<file path="src/rtl/if_fetch_stage.sv">
// Instruction-fetch stage with PC register and IF/ID pipeline register.
// Latency: one cycle from IMemInstruction (at IMemAddress) to IF_ID_* outputs.
// Backpressure: Stall holds PC and IF/ID; IMemReady=0 holds PC and inserts bubbles.
//
// Ports:
//   Clock, Reset         rising-edge clock, asynchronous active-high reset
//   IMemAddress          PC driven straight from the PC register
//   IMemInstruction      instruction at IMemAddress, sampled at the edge
//   IMemReady            IMemInstruction valid this cycle
//   Stall, Flush         hazard-unit hold / squash controls
//   BranchTaken/Target   redirect from a later stage, highest priority
//   IF_ID_*              registered instruction, PC+4 and valid bit for decode
//   FetchCount           saturating count of instructions accepted into IF/ID
//   StallCount           saturating count of cycles held by Stall
module if_fetch_stage #(
  parameter logic [31:0] RESET_PC  = 32'h00000000,
  parameter int          CNT_WIDTH = 16
) (
  input  logic                 Clock,
  input  logic                 Reset,
  output logic [31:0]          IMemAddress,
  input  logic [31:0]          IMemInstruction,
  input  logic                 IMemReady,
  input  logic                 Stall,
  input  logic                 Flush,
  input  logic                 BranchTaken,
  input  logic [31:0]          BranchTarget,
  output logic [31:0]          IF_ID_Instruction,
  output logic [31:0]          IF_ID_PCPlus4,
  output logic                 IF_ID_Valid,
  output logic [CNT_WIDTH-1:0] FetchCount,
  output logic [CNT_WIDTH-1:0] StallCount
);

  // Low two bits are forced to zero so the PC stays word-aligned whatever
  // the parameter override says.
  localparam logic [31:0] RESET_PC_ALIGNED = {RESET_PC[31:2], 2'b00};
  localparam logic [CNT_WIDTH-1:0] CNT_MAX = {CNT_WIDTH{1'b1}};

  logic [31:0]          pc_q,          pc_d;
  logic [31:0]          ifid_instr_q,  ifid_instr_d;
  logic [31:0]          ifid_pcp4_q,   ifid_pcp4_d;
  logic                 ifid_vld_q,    ifid_vld_d;
  logic [CNT_WIDTH-1:0] fetch_cnt_q,   fetch_cnt_d;
  logic [CNT_WIDTH-1:0] stall_cnt_q,   stall_cnt_d;

  logic [31:0] pc_plus4;

  // Modulo-2^32 increment: 0xFFFFFFFC wraps to 0.
  assign pc_plus4 = pc_q + 32'd4;

  always_comb begin
    pc_d         = pc_q;
    ifid_instr_d = ifid_instr_q;
    ifid_pcp4_d  = ifid_pcp4_q;
    ifid_vld_d   = ifid_vld_q;
    fetch_cnt_d  = fetch_cnt_q;
    stall_cnt_d  = stall_cnt_q;

    if (BranchTaken) begin
      // Redirect wins over everything; the wrong-path fetch is discarded.
      pc_d         = {BranchTarget[31:2], 2'b00};
      ifid_instr_d = 32'h0;
      ifid_pcp4_d  = 32'h0;
      ifid_vld_d   = 1'b0;
    end else if (Stall) begin
      // PC holds; IF/ID holds unless decode also asks for a squash.
      if (Flush) begin
        ifid_instr_d = 32'h0;
        ifid_pcp4_d  = 32'h0;
        ifid_vld_d   = 1'b0;
      end
      if (stall_cnt_q != CNT_MAX) begin
        stall_cnt_d = stall_cnt_q + 1'b1;
      end
    end else if (Flush) begin
      // The fetch completing this cycle is dropped but the PC still moves
      // past it, so it is not re-fetched.
      ifid_instr_d = 32'h0;
      ifid_pcp4_d  = 32'h0;
      ifid_vld_d   = 1'b0;
      if (IMemReady) begin
        pc_d = pc_plus4;
      end
    end else if (!IMemReady) begin
      ifid_instr_d = 32'h0;
      ifid_pcp4_d  = 32'h0;
      ifid_vld_d   = 1'b0;
    end else begin
      pc_d         = pc_plus4;
      ifid_instr_d = IMemInstruction;
      ifid_pcp4_d  = pc_plus4;
      ifid_vld_d   = 1'b1;
      if (fetch_cnt_q != CNT_MAX) begin
        fetch_cnt_d = fetch_cnt_q + 1'b1;
      end
    end
  end

  always_ff @(posedge Clock or posedge Reset) begin
    if (Reset) begin
      pc_q         <= RESET_PC_ALIGNED;
      ifid_instr_q <= 32'h0;
      ifid_pcp4_q  <= 32'h0;
      ifid_vld_q   <= 1'b0;
      fetch_cnt_q  <= '0;
      stall_cnt_q  <= '0;
    end else begin
      pc_q         <= pc_d;
      ifid_instr_q <= ifid_instr_d;
      ifid_pcp4_q  <= ifid_pcp4_d;
      ifid_vld_q   <= ifid_vld_d;
      fetch_cnt_q  <= fetch_cnt_d;
      stall_cnt_q  <= stall_cnt_d;
    end
  end

  assign IMemAddress       = pc_q;
  assign IF_ID_Instruction = ifid_instr_q;
  assign IF_ID_PCPlus4     = ifid_pcp4_q;
  assign IF_ID_Valid       = ifid_vld_q;
  assign FetchCount        = fetch_cnt_q;
  assign StallCount        = stall_cnt_q;

endmodule

</file>
<file path="config.mk">
export PLATFORM = ihp-sg13g2
export DESIGN_NAME = if_fetch_stage
export DESIGN_NICKNAME = d
export VERILOG_FILES = /design/src/rtl/if_fetch_stage.sv
export SDC_FILE = /design/constraint.sdc
export NUM_CORES = 1
export LEC_CHECK = 0
export ABC_CLOCK_PERIOD_IN_PS = 8000
export CORE_ASPECT_RATIO = 2
export CORE_UTILIZATION = 39
export CTS_CLUSTER_DIAMETER = 150
export DETAILED_ROUTE_END_ITERATION = 12
export DONT_BUFFER_PORTS = 1
export SYNTH_ARGS = -nofsm -noshare
export SYNTH_HDL_FRONTEND = slang
export SYNTH_SLANG_ARGS = --single-unit
</file>
<file path="constraint.sdc">
create_clock -name Clock -period 8 [get_ports Clock]
set_clock_uncertainty 0.05 [all_clocks]
set_input_delay 0.8 -clock Clock [delete_from_list [all_inputs] [get_ports Clock]]
set_output_delay 0.8 -clock Clock [all_outputs]
set_load 0.005 [all_outputs]
</file>
# --- After elaboration in Yosys (flattened, before gate mapping) ---
# Index checks and enable logic that the tools add are counted.
totals:
  register_bits: 129
  inputBits: 70
  out_inout_bits: 129
  word_cells: 37
op_classes:
  addsub: 3
  eq_ne: 4
  n_mux: 17
  n_bitwise: 3
  reduce_logical: 4
op_table:
  columns: ["operator", "n"]
  rows:
  - ["$mux W32", 12]
  - ["$add A16 B1 Y16 const B", 2]
  - ["$add A32 B3 Y32 const B", 1]
  - ["$ne A16 B16 Y1 const B", 2]
  - ["$mux W1", 5]
  - ["$reduce_and A5 Y1", 1]
  - ["$ne A3 B1 Y1 const B", 1]
  - ["$not A1 Y1", 3]
  - ["$reduce_and A3 Y1", 1]
  - ["$ne A2 B1 Y1 const B", 1]
  - ["$reduce_and A2 Y1", 1]
  - ["$reduce_bool A2 Y1", 1]

# --- Longest topological paths before layout ---
# Gate-level depths: netlist of run 1.
depth:
  word_depth: 5
  depth_mapped: 8
  ltp_nobuf: 5

# --- Least setup slack after synthesis of run 1 ---
# Ideal clock, no wire load.
synth_timing:
  path_type: "input to register"
  from: "in BranchTaken"
  to: "reg stall_cnt_q[13], in the netlist StallCount[13]"
  setup_time_ps: 123
  arrival_time_ps: 1669
  t_required_ps: 7827
  path_slack_ps: 6158
  cell_stages: 6
  n_path_buf: 1
  cell_sequence: "buf_8 > nand3b_1 > or4_1 > nor2_1 > nand4_1 > xnor2_1"
synth_via:
  elab_chain_len: 2
synth_rtl:
  columns: ["element", "line", "text"]
  rows:
  - ["from (decl)", "26", "input logic BranchTaken,"]
  - ["$not A1 Y1 (no source line)", null, null]
  - ["$reduce_and A3 Y1 (no source line)", null, null]
  - ["to (signal assigned)", "114", "stall_cnt_q <= stall_cnt_d;"]
  - ["to (decl)", "45", "logic [CNT_WIDTH-1:0] stall_cnt_q, stall_cnt_d;"]
# Every way passes these cells.
# A chain may end at the register's enable or synchronous reset.

# --- Final worst setup path of run 1 ---
layout_timing:
  from: "reg pc_q[3], in the netlist IMemAddress[3]"
  to: "reg pc_q[23], in the netlist IMemAddress[23]"
layout_via:
  elab_chain_len: 4
layout_rtl:
  columns: ["element", "line", "text"]
  rows:
  - ["from (decl)", "40", "logic [31:0] pc_q, pc_d;"]
  - ["from (signal assigned)", "109", "pc_q <= pc_d;"]
  - ["$add A32 B3 Y32", "50", "assign pc_plus4 = pc_q + 32'd4;"]
  - ["$mux W32", "82, 85", null]
  - ["$mux W32", "66", "end else if (Stall) begin"]
  - ["$mux W32", "60", "if (BranchTaken) begin"]
# Every way passes these cells. The select of a mux whose other input is x is not followed.

==> results of run 1 <==
[cell families (layout without fill, tap and decap cells)]
logic type | count (synthesis) | in the layout
AND/OR/NAND/NOR | 199 | 199
XOR/XNOR | 79 | 79
AO/OA/AOI/OAI | 107 | 107
flip-flops | 125 | 125
multiplexers | 1 | 1
other | 1 | 4
buffers and inverters | 92 | 143
[layer usage]
layer   vias to the layer above  part of all wire (%)
Metal5                        -                     0
Metal4                        0                   1.4
Metal3                       67                    44
Metal2                     2100                    54
Metal1                     2254                     -
[worst paths after layout]
check,from,end,depth (start not counted)
max reg2reg,IMemAddress[3],IMemAddress[23],6
max in group asynchronous,Reset,FetchCount[10],5
min reg2reg,IF_ID_PCPlus4[15],IF_ID_PCPlus4[15],2
min in group asynchronous,Reset,IMemAddress[2],1
min,IF_ID_PCPlus4[15],IF_ID_PCPlus4[15],2
max,IMemAddress[3],IMemAddress[23],6
[worst min-delay path: cells and delay by family, from the launching register on]
kind / cells / cell delay [ns]
DFF: 1 / 0.18
and+or+nand+nor: 1 / 0.05
AOI/OAI and AO/OA: 1 / 0.04
[final cells by class]
class / instances / share of cell area [%]
inverter: 46 / 2.04
tie: 4 / 0.237
clock buffer: 49 / 12.3
sequential: 125 / 49.9
multi-input combinational: 386 / 32.7
timing repair buffer: 45 / 2.66
clock inverter: 3 / 0.133
[power by group]
part,internal [uW],switching (uW)
clock,593,238
combinational,27.5,39.6
sequential,898,42.8
[Yosys cell counts]
cell type	count	area [um^2]
or2_1	2	18.1
or4_2	1	16.3
nor4_2	3	65.3
dlygate4sd2_1	2	29.0
dfrbpq_1	125	6120
buf_16	1	45.4
nand4_1	24	261
buf_8	5	118
nor2b_1	4	36.3
nand3b_1	1	12.7
and4_2	1	16.3
buf_1	29	210
nand2_2	1	10.9
nor2_1	22	160
tielo	1	7.26
and4_1	3	43.5
a22oi_1	41	445
nand2b_1	2	18.1
nand3_1	36	327
xor2_1	45	653
and3_1	1	12.7
and2_1	6	54.4
a21o_1	3	38.1
buf_2	5	45.4
or3_1	1	12.7
mux2_1	1	18.1
nor3_2	2	32.7
nor3_1	7	63.5
nor4_1	8	87.1
o21ai_1	53	481
buf_4	4	58.1
a21oi_1	10	90.7
or4_1	1	14.5
nand2_1	73	530
xnor2_1	34	494
inv_1	46	250
[sequential cells by signal, indices dropped and copies added, names as in the netlist]
register	cells
IF_ID_Instruction	32
IF_ID_PCPlus4	30
IMemAddress	30
FetchCount	16
StallCount	16
IF_ID_Valid	1
[stage by stage]
stage | hold WS [ns] | worst slack, ns | utilization [%] | cell area (um^2) | total power, uW
6_report | 0.252 | 6.00 | 44.5 | 12300 | 1840
5_1_grt | 0.278 | 5.77 | 44.5 | 12300 | 1900
4_1_cts | 0.256 | 5.95 | 44.5 | 12300 | 1850
3_5_place_dp | 0.249 | 5.77 | 39.0 | 10700 | 1020
3_3_place_gp | 0.250 | 5.78 | 39.0 | 10700 | 1010
2_1_floorplan | 0.220 | 4.80 | - | 10900 | 997
==> impl_results.md, run 1 <==
* Outcome: complete, but fails checks
* Violated checks: fanout limit
* CTS Buf Count at 49
* CTS tree: done
* Peak Freq at ~500 MHz
* Crit path max fanout at 8
* Portion of netlist area occupied by mux cells at less than 1%
* DIE AREA at 41,600 um^2
* R2R setup slack at between 6 and 7 ns
* Worst Setup Start Kind: flop
* LEAKAGE at 1.03 uW
* Final period utilization at 25.0%
* Metal2 wire length at between 10,000 and 15,000 um
* Post_cts resized at 0
* Remaining antenna violation count at 0
* Number of fill cells at 1,619
* Fin cells at around 660
* Slowest-stage cell, CP: nand3_1
* Via Count at 4,421
* Postcts setup bufs at 0
* Final Hold Fails at 0
* Starting Density at 39.6%
* Routed wire length at 24,200 um
* # Taps at 0
* Slew margin rel. at 79.8%
* FP Rows at 62
* Hold crit path type: flop to flop
* CTS root buffer: buf_8
* CP Capture Type: flop
* Delay-heaviest family, CP: simple AND/OR/NAND/NOR gates
* DRC at 0
* Period minus WS final at 2.00 ns
* Most common cell after layout, fill and taps aside: dfrbpq_1
* Mapped cell area at ~11,000 um^2
* CTS Buffer Depth at 3
* Worst path required time at about 8 ns
* Largest family of logic cells by synthesized area: simple AND/OR/NAND/NOR gates
* Multi-input logic area at 4010 um^2
* Placed wire-length estimate at between 15,000 and 20,000 um
* Peak VDD IR at 1.38 mV
* Clk pin slew, worst setup/hold paths at about 0.02 ns
* Syn Inst Count at between 600 and 700
* GPL Wtd Cong at 0.551
* CP peak stage delay at between 0.4 and 0.5 ns
* Count of final max-slew check failures at 0
* GR Layer Usage Metal4 at less than 1%
* Metal4 routed WL at 350 um
* Tot GR Track Use at 7.98%
* Global-route wire length before repair at 36,000 um
* CTS H-tree depth at 5
* Setup tns final at 0 ns
* Num ports at 199
* Fraction of layout cells with a size suffix above 1 at about 8.7%
* Most used routing layer: Metal2
* Data arrival, critical path at 2.18 ns
* First-pass detailed-route iteration total at 4
* P per Cell Area at 150 nW/um^2
* ANT cells at 0
* RSZ-0062 raised after global routing: no
* Compound-cell area share of the yosys netlist at 9.67%
* Drt wl/cell at ~37 um
* Clk Latency, worst-skew pair at approximately 0.37 ns
* Grt Metal2 use at 20.7%
* Most frequent cells in the layout: dfrbpq_1 (125), nand2_1 (73), o21ai_1 (53)
* Grt ovf at 0
* Max-Cap Viols at 0
* Number of DRC markers in iteration 0 at between 200 and 250
* Max-fanout violation count at 1
* Die Span X at roughly 150 um
* Port Buffers at 0
* Slew at the pin closest to its max-slew limit at 0.506 ns
* Post-synthesis xor/xnor area fraction at 10.5%
* Post-synthesis simple-gate area fraction at ~16%
* Core ar. at 27,600 um^2
* Metal3 Routed Length at 10,800 um
* Hold_buf cts at 0
* Die Y at 271 um
* Vias/cell at 6.72
* Netlist cell types at 36
* Largest net degree at the start of global routing at 65
* Worst setup path category: flop to flop
* Yosys warning count at 1
* # setup viols final at 0
* Vias in the first global route at about 4,500
* Final #Nets at 727
* Sequential area share after synthesis at between 50% and 60%
* Post-placement cell count at 606
* CP Cell Sequence: nand3_1, nor4_2, buf_1, nand4_1, xor2_1, o21ai_1
* Initial antenna violation count at 0
* Synth Register Bits at 125
* Worst path bufs/invs at 1
* Metal3 usage at 12.2%
* Mapped Avg Cell Area at 18.0 um^2
* FF/Latch Area at 6120 um^2
* Clock Sinks at 125
* Area growth from synthesis to layout at 12.5%
Note: power is estimated with default switching activity, not from simulation.
==> run 2: changes to the inputs <==
--- a/config.mk
+++ b/config.mk
@@ -5,7 +5,7 @@
 export SDC_FILE = /design/constraint.sdc
 export NUM_CORES = 1
 export LEC_CHECK = 0
-export ABC_CLOCK_PERIOD_IN_PS = 8000
+export ABC_CLOCK_PERIOD_IN_PS = 1990
 export CORE_ASPECT_RATIO = 2
 export CORE_UTILIZATION = 39
 export CTS_CLUSTER_DIAMETER = 150
==> constraint.sdc (replaced) <==
create_clock -name Clock -period 1.99 [get_ports Clock]
set_clock_uncertainty 0.05 [all_clocks]
set_input_delay 0.199 -clock Clock [delete_from_list [all_inputs] [get_ports Clock]]
set_output_delay 0.199 -clock Clock [all_outputs]
set_load 0.005 [all_outputs]
==> run 2 against run 1 <==
Compared with the run above: the run still ends with fanout limit unresolved; critical path depth grew 1; routed wire length grew 13%; sequential share of layout area decreased by 7.2 points; maximum frequency rose by 6.0%; clock-buffer cell count unchanged; total power rose to 4.1 times the previous value; register-to-register slack worse by 5.9 ns; final cell count rose by 21%; critical path type unchanged; critical endpoint is now IMemAddress[30]; largest cell class unchanged.
==> impl_results.md, run 2 (synthesized netlist as in run 1, its figures left out) <==
* GPL Wtd Cong at 0.548 (-0.60%)
* R2R Path End: IMemAddress[30]
* Vias in the first global route at 5,204 (+15%)
* Area growth from synthesis to layout at 31.5%
* Hold Path Origin: Stall
* P per Cell Area at 531 nW/um^2 (+250%)
* Max FFs per register at 32 (unchanged)
* DRC at 0 (unchanged)
* Crit path max fanout at 7 (-1)
* CTS root buffer: buf_8
* CP Cell Sequence: nand2_2, buf_1, nor4_2, nand4_1, xor2_1, o21ai_1, dlygate4sd3_1
* Core ar. at 27,600 um^2 (unchanged)
* Data arrival, critical path at 2.08 ns (-0.10 ns)
* Final Hold Fails at 0 (unchanged)
* CP Capture Type: flop
* Drt wl/cell at 34.3 um (-6.8%)
* CTS tree: done
* Vias/cell at 6.54 (-2.7%)
* Clock Sinks at 125 (unchanged)
* R2R setup slack at 0.11 ns (-5.90 ns)
* Final period utilization at 94.7% (+70 points)
* Final hold slack at 0.0340 ns (-0.218 ns)
* Util after Layout at 52.0% (+7.5 points)
* Via Count at 5,203 (+18%)
* Die Y at 271 um (unchanged)
* FP Rows at 62 (unchanged)
* Worst setup path category: flop to flop
* Count of final max-slew check failures at 0 (unchanged)
* Routed wire length at 27,300 um (+13%)
* # setup viols final at 0 (unchanged)
* RSZ-0062 raised after global routing: no
* DIE AREA at 41,600 um^2 (unchanged)
* Starting Density at 39.6% (unchanged)
* Slew at the pin closest to its max-slew limit at 0.555 ns (+0.0489 ns)
* Setup tns final at 0 ns (unchanged)
* Max-fanout violation count at 1 (unchanged)
* Initial antenna violation count at 0 (unchanged)
* Crit path capture: IMemAddress[30]
* CP peak stage delay at 0.38 ns (-0.09 ns)
* Clk pin slew, worst setup/hold paths at 0.03 ns (about the same)
* Outcome: complete, but fails checks
* Global-route wire length before repair at 40,900 um (+14%)
* First-pass detailed-route iteration total at 4 (unchanged)
* Largest net degree at the start of global routing at 50 (-23%)
* Peak VDD IR at 11.5 mV (+730%)
* Cells on worst reg2reg path at 7 (+1)
* Worst Setup Start Kind: flop
* Port Buffers at 0 (unchanged)
* Final #Nets at 865 (+19%)
* LEAKAGE at 0.957 uW (-7.0%)
* Placed wire-length estimate at 19,400 um (+2.3%)
* Clk Latency, worst-skew pair at 0.37 ns (about the same)
* CTS Buf Count at 49 (unchanged)
* Reg2reg start: IMemAddress[5]
* CTS H-tree depth at 5 (unchanged)
* Crit path from: IMemAddress[5]
* Most common cell after layout, fill and taps aside: dfrbpq_1
* ANT cells at 0 (unchanged)
* Period minus WS final at 1.88 ns (-0.113 ns)
* Remaining antenna violation count at 0 (unchanged)
* Tot GR Track Use at 8.89% (+0.91 points)
* Slew margin rel. at 77.9% (-1.9 points)
* Die Span X at 153 um (unchanged)
* Fraction of layout cells with a size suffix above 1 at 8.79% (+0.13 points)
* Violated checks: fanout limit
* Number of fill cells at 1,424 (-12%)
* Hold crit path type: input pin to flop
* Grt ovf at 0 (unchanged)
* Slowest-stage cell, CP: dlygate4sd3_1
* CTS Buffer Depth at 3 (unchanged)
* Max-Cap Viols at 0 (unchanged)
* Worst path required time at 2.18 ns (-6.00 ns)
* Peak Freq at 531 MHz (+6.0%)
* Most frequent cells in the layout: dfrbpq_1 (121), dlygate4sd3_1 (111), nand2_1 (73)
* Number of DRC markers in iteration 0 at 321 (+42%)
* # Taps at 0 (unchanged)
* Num ports at 199 (unchanged)
run 2: cell count changes in the layout (fill, tap and decap cells not counted), moves of 2 or more:
cell and delta:
buf_8 +2, buf_4 +2, dlygate4sd3_1 +111, dfrbpq_1 -4
buf_1 +19, buf_2 +4, dfrbpq_2 +4
run 2: critical path, delay by kind of cell, from the launching register on:
kind            cells  cell delay, ns
compound gates      1            0.08
xor+xnor            1            0.13
simple gates        3            0.68
buf+inv             2            0.54
flops               1            0.29
run 2: timing repair:
| item | in CTS | in global routing |
|---|---|---|
| gates resized for setup | 0 | 5 |
| hold buffers | 110 | 1 |
| endpoints found under the hold margin | 65 | 1 |
| setup buffers | 0 | 4 |
| setup endpoints to repair | 0 | 9 |
run 2: routing by layer:
metal,global-route usage (%),vias up,wire (um)
Metal1,-,2539,-
Metal4,0.0220,0,963
Metal3,12.5,162,11400
Metal5,0,-,0
Metal2,24.5,2502,15000
run 2: metrics by stage:
step | std cells | cell area [um^2] | setup WS (ns) | total power (uW)
final | 796 | 14300 | 0.106 | 7610
after global routing | 796 | 14300 | 0.00951 | 7830
after CTS | 789 | 14200 | 0.0216 | 7610
after detailed placement | 627 | 10900 | 0.307 | 4090
after global placement | 627 | 10900 | 0.312 | 4070
after floorplan | 607 | 10900 | 0.437 | 4000
run 2: worst min path at each step:
stage                             end  slack (ns)  cells after the start
floorplan           IF_ID_PCPlus4[18]        0.22                      2
global placement    IF_ID_PCPlus4[15]        0.25                      2
detailed placement  IF_ID_PCPlus4[19]        0.25                      2
CTS                     StallCount[2]       0.004                      3
global route            StallCount[2]        0.02                      3
finish                  StallCount[2]        0.03                      3
run 2: final cells by class:
| cell class | count | area [um^2] | area share (%) |
|---|---|---|---|
| Clock buffer | 49 | 1500 | 10.5 |
| Clock inverter | 3 | 16.3 | 0.114 |
| Inverter | 46 | 252 | 1.76 |
| Multi-Input combinational cell | 386 | 4010 | 28.0 |
| Sequential cell | 125 | 6130 | 42.8 |
| Tie cell | 4 | 29.0 | 0.203 |
| Timing Repair Buffer | 183 | 2390 | 16.7 |
run 2: report_power, final:
group          total, uW  switching, uW  internal, uW
clock network       3360            979          2380
registers           3770            157          3610
logic                473            216           257
total               7610           1350          6250
==> run 3: changes to the inputs <==
--- a/config.mk
+++ b/config.mk
@@ -5,12 +5,14 @@
 export SDC_FILE = /design/constraint.sdc
 export NUM_CORES = 1
 export LEC_CHECK = 0
+export ABC_AREA = 1
 export ABC_CLOCK_PERIOD_IN_PS = 1990
 export CORE_ASPECT_RATIO = 2
 export CORE_UTILIZATION = 39
 export CTS_CLUSTER_DIAMETER = 150
 export DETAILED_ROUTE_END_ITERATION = 12
 export DONT_BUFFER_PORTS = 1
+export GPL_TIMING_DRIVEN = 0
 export SYNTH_ARGS = -nofsm -noshare
 export SYNTH_HDL_FRONTEND = slang
 export SYNTH_SLANG_ARGS = --single-unit
==> run 3 against run 2 <==
Compared with the run above: the run ends with fanout limit, setup timing unresolved; flip-flop and latch count is the same; clock-buffer cell count is the same; register-to-register slack lost 0.42 ns; synthesized cell count shrank 0.66%; combinational power is essentially flat; highest routed layer unchanged.
==> impl_results.md, run 3 <==
* Starting Density at 39.4% (-0.17 points)
* Final worst slack at -0.310 ns (-0.415 ns)
* Most frequent cell after synthesis: dfrbpq_1
* Mapped Avg Cell Area at 16.9 um^2 (-6.2%)
* Worst path required time at 2.18 ns (about the same)
* Netlist cell types at 26 (-28%)
* DRC at 0 (unchanged)
* # setup viols final at 20 (+20)
* Violated checks: fanout limit, setup timing
* Period minus WS final at 2.30 ns (+0.415 ns)
* Max FFs per register at 32 (unchanged)
* Synth top cells by count: dfrbpq_1 (125), nand2_1 (98), inv_1 (93)
* LEAKAGE at 0.869 uW (-9.2%)
* CTS Buffer Depth at 3 (unchanged)
* Die Span X at 149 um (-2.7%)
* Clock Power Share at 43.8% (-0.4 points)
* Multi-input logic area at 3390 um^2 (-16%)
* Max-fanout violation count at 1 (unchanged)
* # Taps at 0 (unchanged)
* P per Cell Area at 555 nW/um^2 (+4.5%)
* GPL Wtd Cong at 0.553 (+0.91%)
* Hold Path Origin: Stall
* First-pass detailed-route iteration total at 4 (unchanged)
* ANT cells at 0 (unchanged)
* Post-synthesis simple-gate area fraction at 15.0% (-1.5 points)
* CTS H-tree depth at 5 (unchanged)
* Synth Flop Type: dfrbpq_1
* Pre-CTS setup slack at -1.15 ns (-1.45 ns)
* Power Internal at 6260 uW (about the same)
* Remaining antenna violation count at 0 (unchanged)
* Slew margin rel. at 88.2% (+10 points)
* Global-route wire length before repair at 40,200 um (-1.5%)
* Worst setup path category: flop to flop
* Drt wl/cell at 32.0 um (-6.7%)
* GR Layer Usage Metal4 at 0.205% (+0.18 points)
* Compound-cell area share of the yosys netlist at 12.3% (+2.6 points)
* Sequential Power Share at 50.1% (+0.5 points)
* Area leader, netlist: dfrbpq_1
* Area of placed instances at 10,500 um^2 (-4.0%)
* Switching power at 1370 uW (+1.1%)
* Placed wire-length estimate at 19,000 um (-2.3%)
* Largest family of logic cells by synthesized area: simple AND/OR/NAND/NOR gates
* Num ports at 199 (unchanged)
* Peak VDD IR at 6.85 mV (-41%)
* Grt ovf at 0 (unchanged)
* Largest net degree at the start of global routing at 17 (-66%)
* Tot GR Track Use at 9.26% (+0.37 points)
* Most used routing layer: Metal2
* CTS Buf Count at 49 (unchanged)
* Die Y at 263 um (-3.0%)
* Clk pin slew, worst setup/hold paths at 0.02 ns (about the same)
* Number of DRC markers in iteration 0 at 209 (-35%)
* FP Rows at 60 (-3.2%)
* Mapped cell area at 10,200 um^2 (-6.8%)
* Slew at the pin closest to its max-slew limit at 0.295 ns (-0.260 ns)
* Vias/cell at 6.06 (-7.2%)
* Final Hold Fails at 0 (unchanged)
* Fraction of layout cells with a size suffix above 1 at 13.6% (+4.8 points)
* Max-Cap Viols at 0 (unchanged)
* Vias in the first global route at 5,235 (+0.60%)
* Core ar. at 25,800 um^2 (-6.4%)
* Final Cell Area at 13,700 um^2 (-4.1%)
* Count of final max-slew check failures at 0 (unchanged)
* Synth Register Bits at 125 (unchanged)
* Sequential area share after synthesis at 60.3% (+4.1 points)
* Routed wire length at 26,600 um (-2.3%)
* Portion of netlist area occupied by mux cells at 0% (-0.17 points)
* Area share of the leading cell type in the synthesized netlist at 60.3% (+4.1 points)
* Reg2reg start: IMemAddress[2]
* Top cells by area, synth: dfrbpq_1 (60%), o21ai_1 (7.6%), nand2_1 (7.0%)
* Crit path max fanout at 8 (+1)
* Crit path from: IMemAddress[2]
* Via Count at 5,051 (-2.9%)
* Combinational Power Share at 6.2% (about the same)
* Port Buffers at 0 (unchanged)
* Worst Setup Start Kind: flop
* Post-synthesis xor/xnor area fraction at 5.00% (-5.5 points)
* DIE AREA at 39,300 um^2 (-5.6%)
* Clk Latency, worst-skew pair at 0.36 ns (about the same)
* Peak Freq at 435 MHz (-18%)
* Most common cell after layout, fill and taps aside: buf_1
* Initial antenna violation count at 0 (unchanged)
* Area growth from synthesis to layout at 35.3%
* Most frequent cells in the layout: buf_1 (130), dfrbpq_1 (118), nand2_1 (88)
* Data arrival, critical path at 2.49 ns (+0.41 ns)
* Switching Fraction at 17.9% (+0.16 points)
* Outcome: complete, but fails checks
* Clock Sinks at 125 (unchanged)
* CTS tree: done
* Yosys warning count at 1 (unchanged)
* Final period utilization at 116% (+21 points)
* Hold crit path type: input pin to flop
* Final #Nets at 902 (+4.3%)
* Metal3 usage at 14.3% (+1.8 points)
* FF/Latch Area at 6140 um^2 (about the same)
* Syn Inst Count at 600 (-0.66%)
* CTS root buffer: buf_8
* CP Capture Type: flop
* Number of fill cells at 1,355 (-4.8%)
* Grt Metal2 use at 23.5% (-1.1 points)
* RSZ-0062 raised after global routing: yes
run 3: layout make-up:
class / count / share of cell area [%]
sequential: 125 / 44.6
multi-input combinational: 352 / 24.7
inverter: 94 / 3.85
tie: 4 / 0.211
buffer: 27 / 1.53
timing repair buffer: 179 / 14.0
clock buffer: 49 / 10.9
clock inverter: 3 / 0.119
run 3: metal layers:
metal	wire length [um]	part of all wire (%)
Metal2	13900	52
Metal5	0	0
Metal4	788	3.0
Metal3	11900	45
run 3: power by group through the flow:
stage	clock (uW)	combinational, uW	sequential, uW
6_report	3340	470	3820
5_1_grt	3500	523	3840
4_1_cts	3360	449	3820
3_5_place_dp	0	320	3830
3_3_place_gp	0	286	3840
2_1_floorplan	0	240	3770
run 3: worst max-delay path: stages, from the launching register on:
cell and delay, ns:
dfrbpq_2 0.23, nand2_2 0.07, nor3_2 0.09, buf_1 0.10, nand4_1 0.15, nor3_2 0.12, nand4_1 0.12, buf_2 0.11
nor3_2 0.08, nand4_1 0.10, buf_2 0.11, nor3_2 0.11, nand4_1 0.11, buf_2 0.11, nor3_2 0.11, buf_8 0.12
nand3_1 0.12, buf_1 0.11, nand3_1 0.04, nand2_1 0.05
run 3: final timing paths:
path	to	cells after the start	slack, ns
max in group asynchronous	IF_ID_PCPlus4[4]	4	1.12
worst max register to register	IF_ID_PCPlus4[29]	19	-0.31
min in group asynchronous	IMemAddress[28]	2	0.10
worst min-delay path	StallCount[0]	3	0.05
worst min register to register	FetchCount[2]	1	0.25
worst max-delay path	IF_ID_PCPlus4[29]	19	-0.31
run 3: cell families (layout without fill, tap and decap cells):
kind of cell | count (synthesis) | after routing
flops | 125 | 125
other cells | 1 | 4
simple gates | 185 | 185
xor+xnor | 35 | 35
buf+inv | 122 | 352
compound gates | 132 | 132
run 3: metrics by stage:
step	cells	setup TNS [ns]	hold slack, ns	total power [uW]	util (%)
floorplan	603	-4.46	0.224	4000	-
global placement	603	-16.92	0.252	4120	39.5
detailed placement	645	-21.19	0.254	4150	40.7
CTS	856	-11.83	0.00863	7630	53.5
global route	833	-8.65	0.0662	7860	53.3
finish	833	-4.01	0.0544	7620	53.3
run 3: repair_timing:
item	CTS	global route
hold buffers	62	0
resized for setup	23	32
pin swaps	15	21
endpoints found under the hold margin	62	0
endpoints found under the setup margin	35	60
setup buffers	102	16
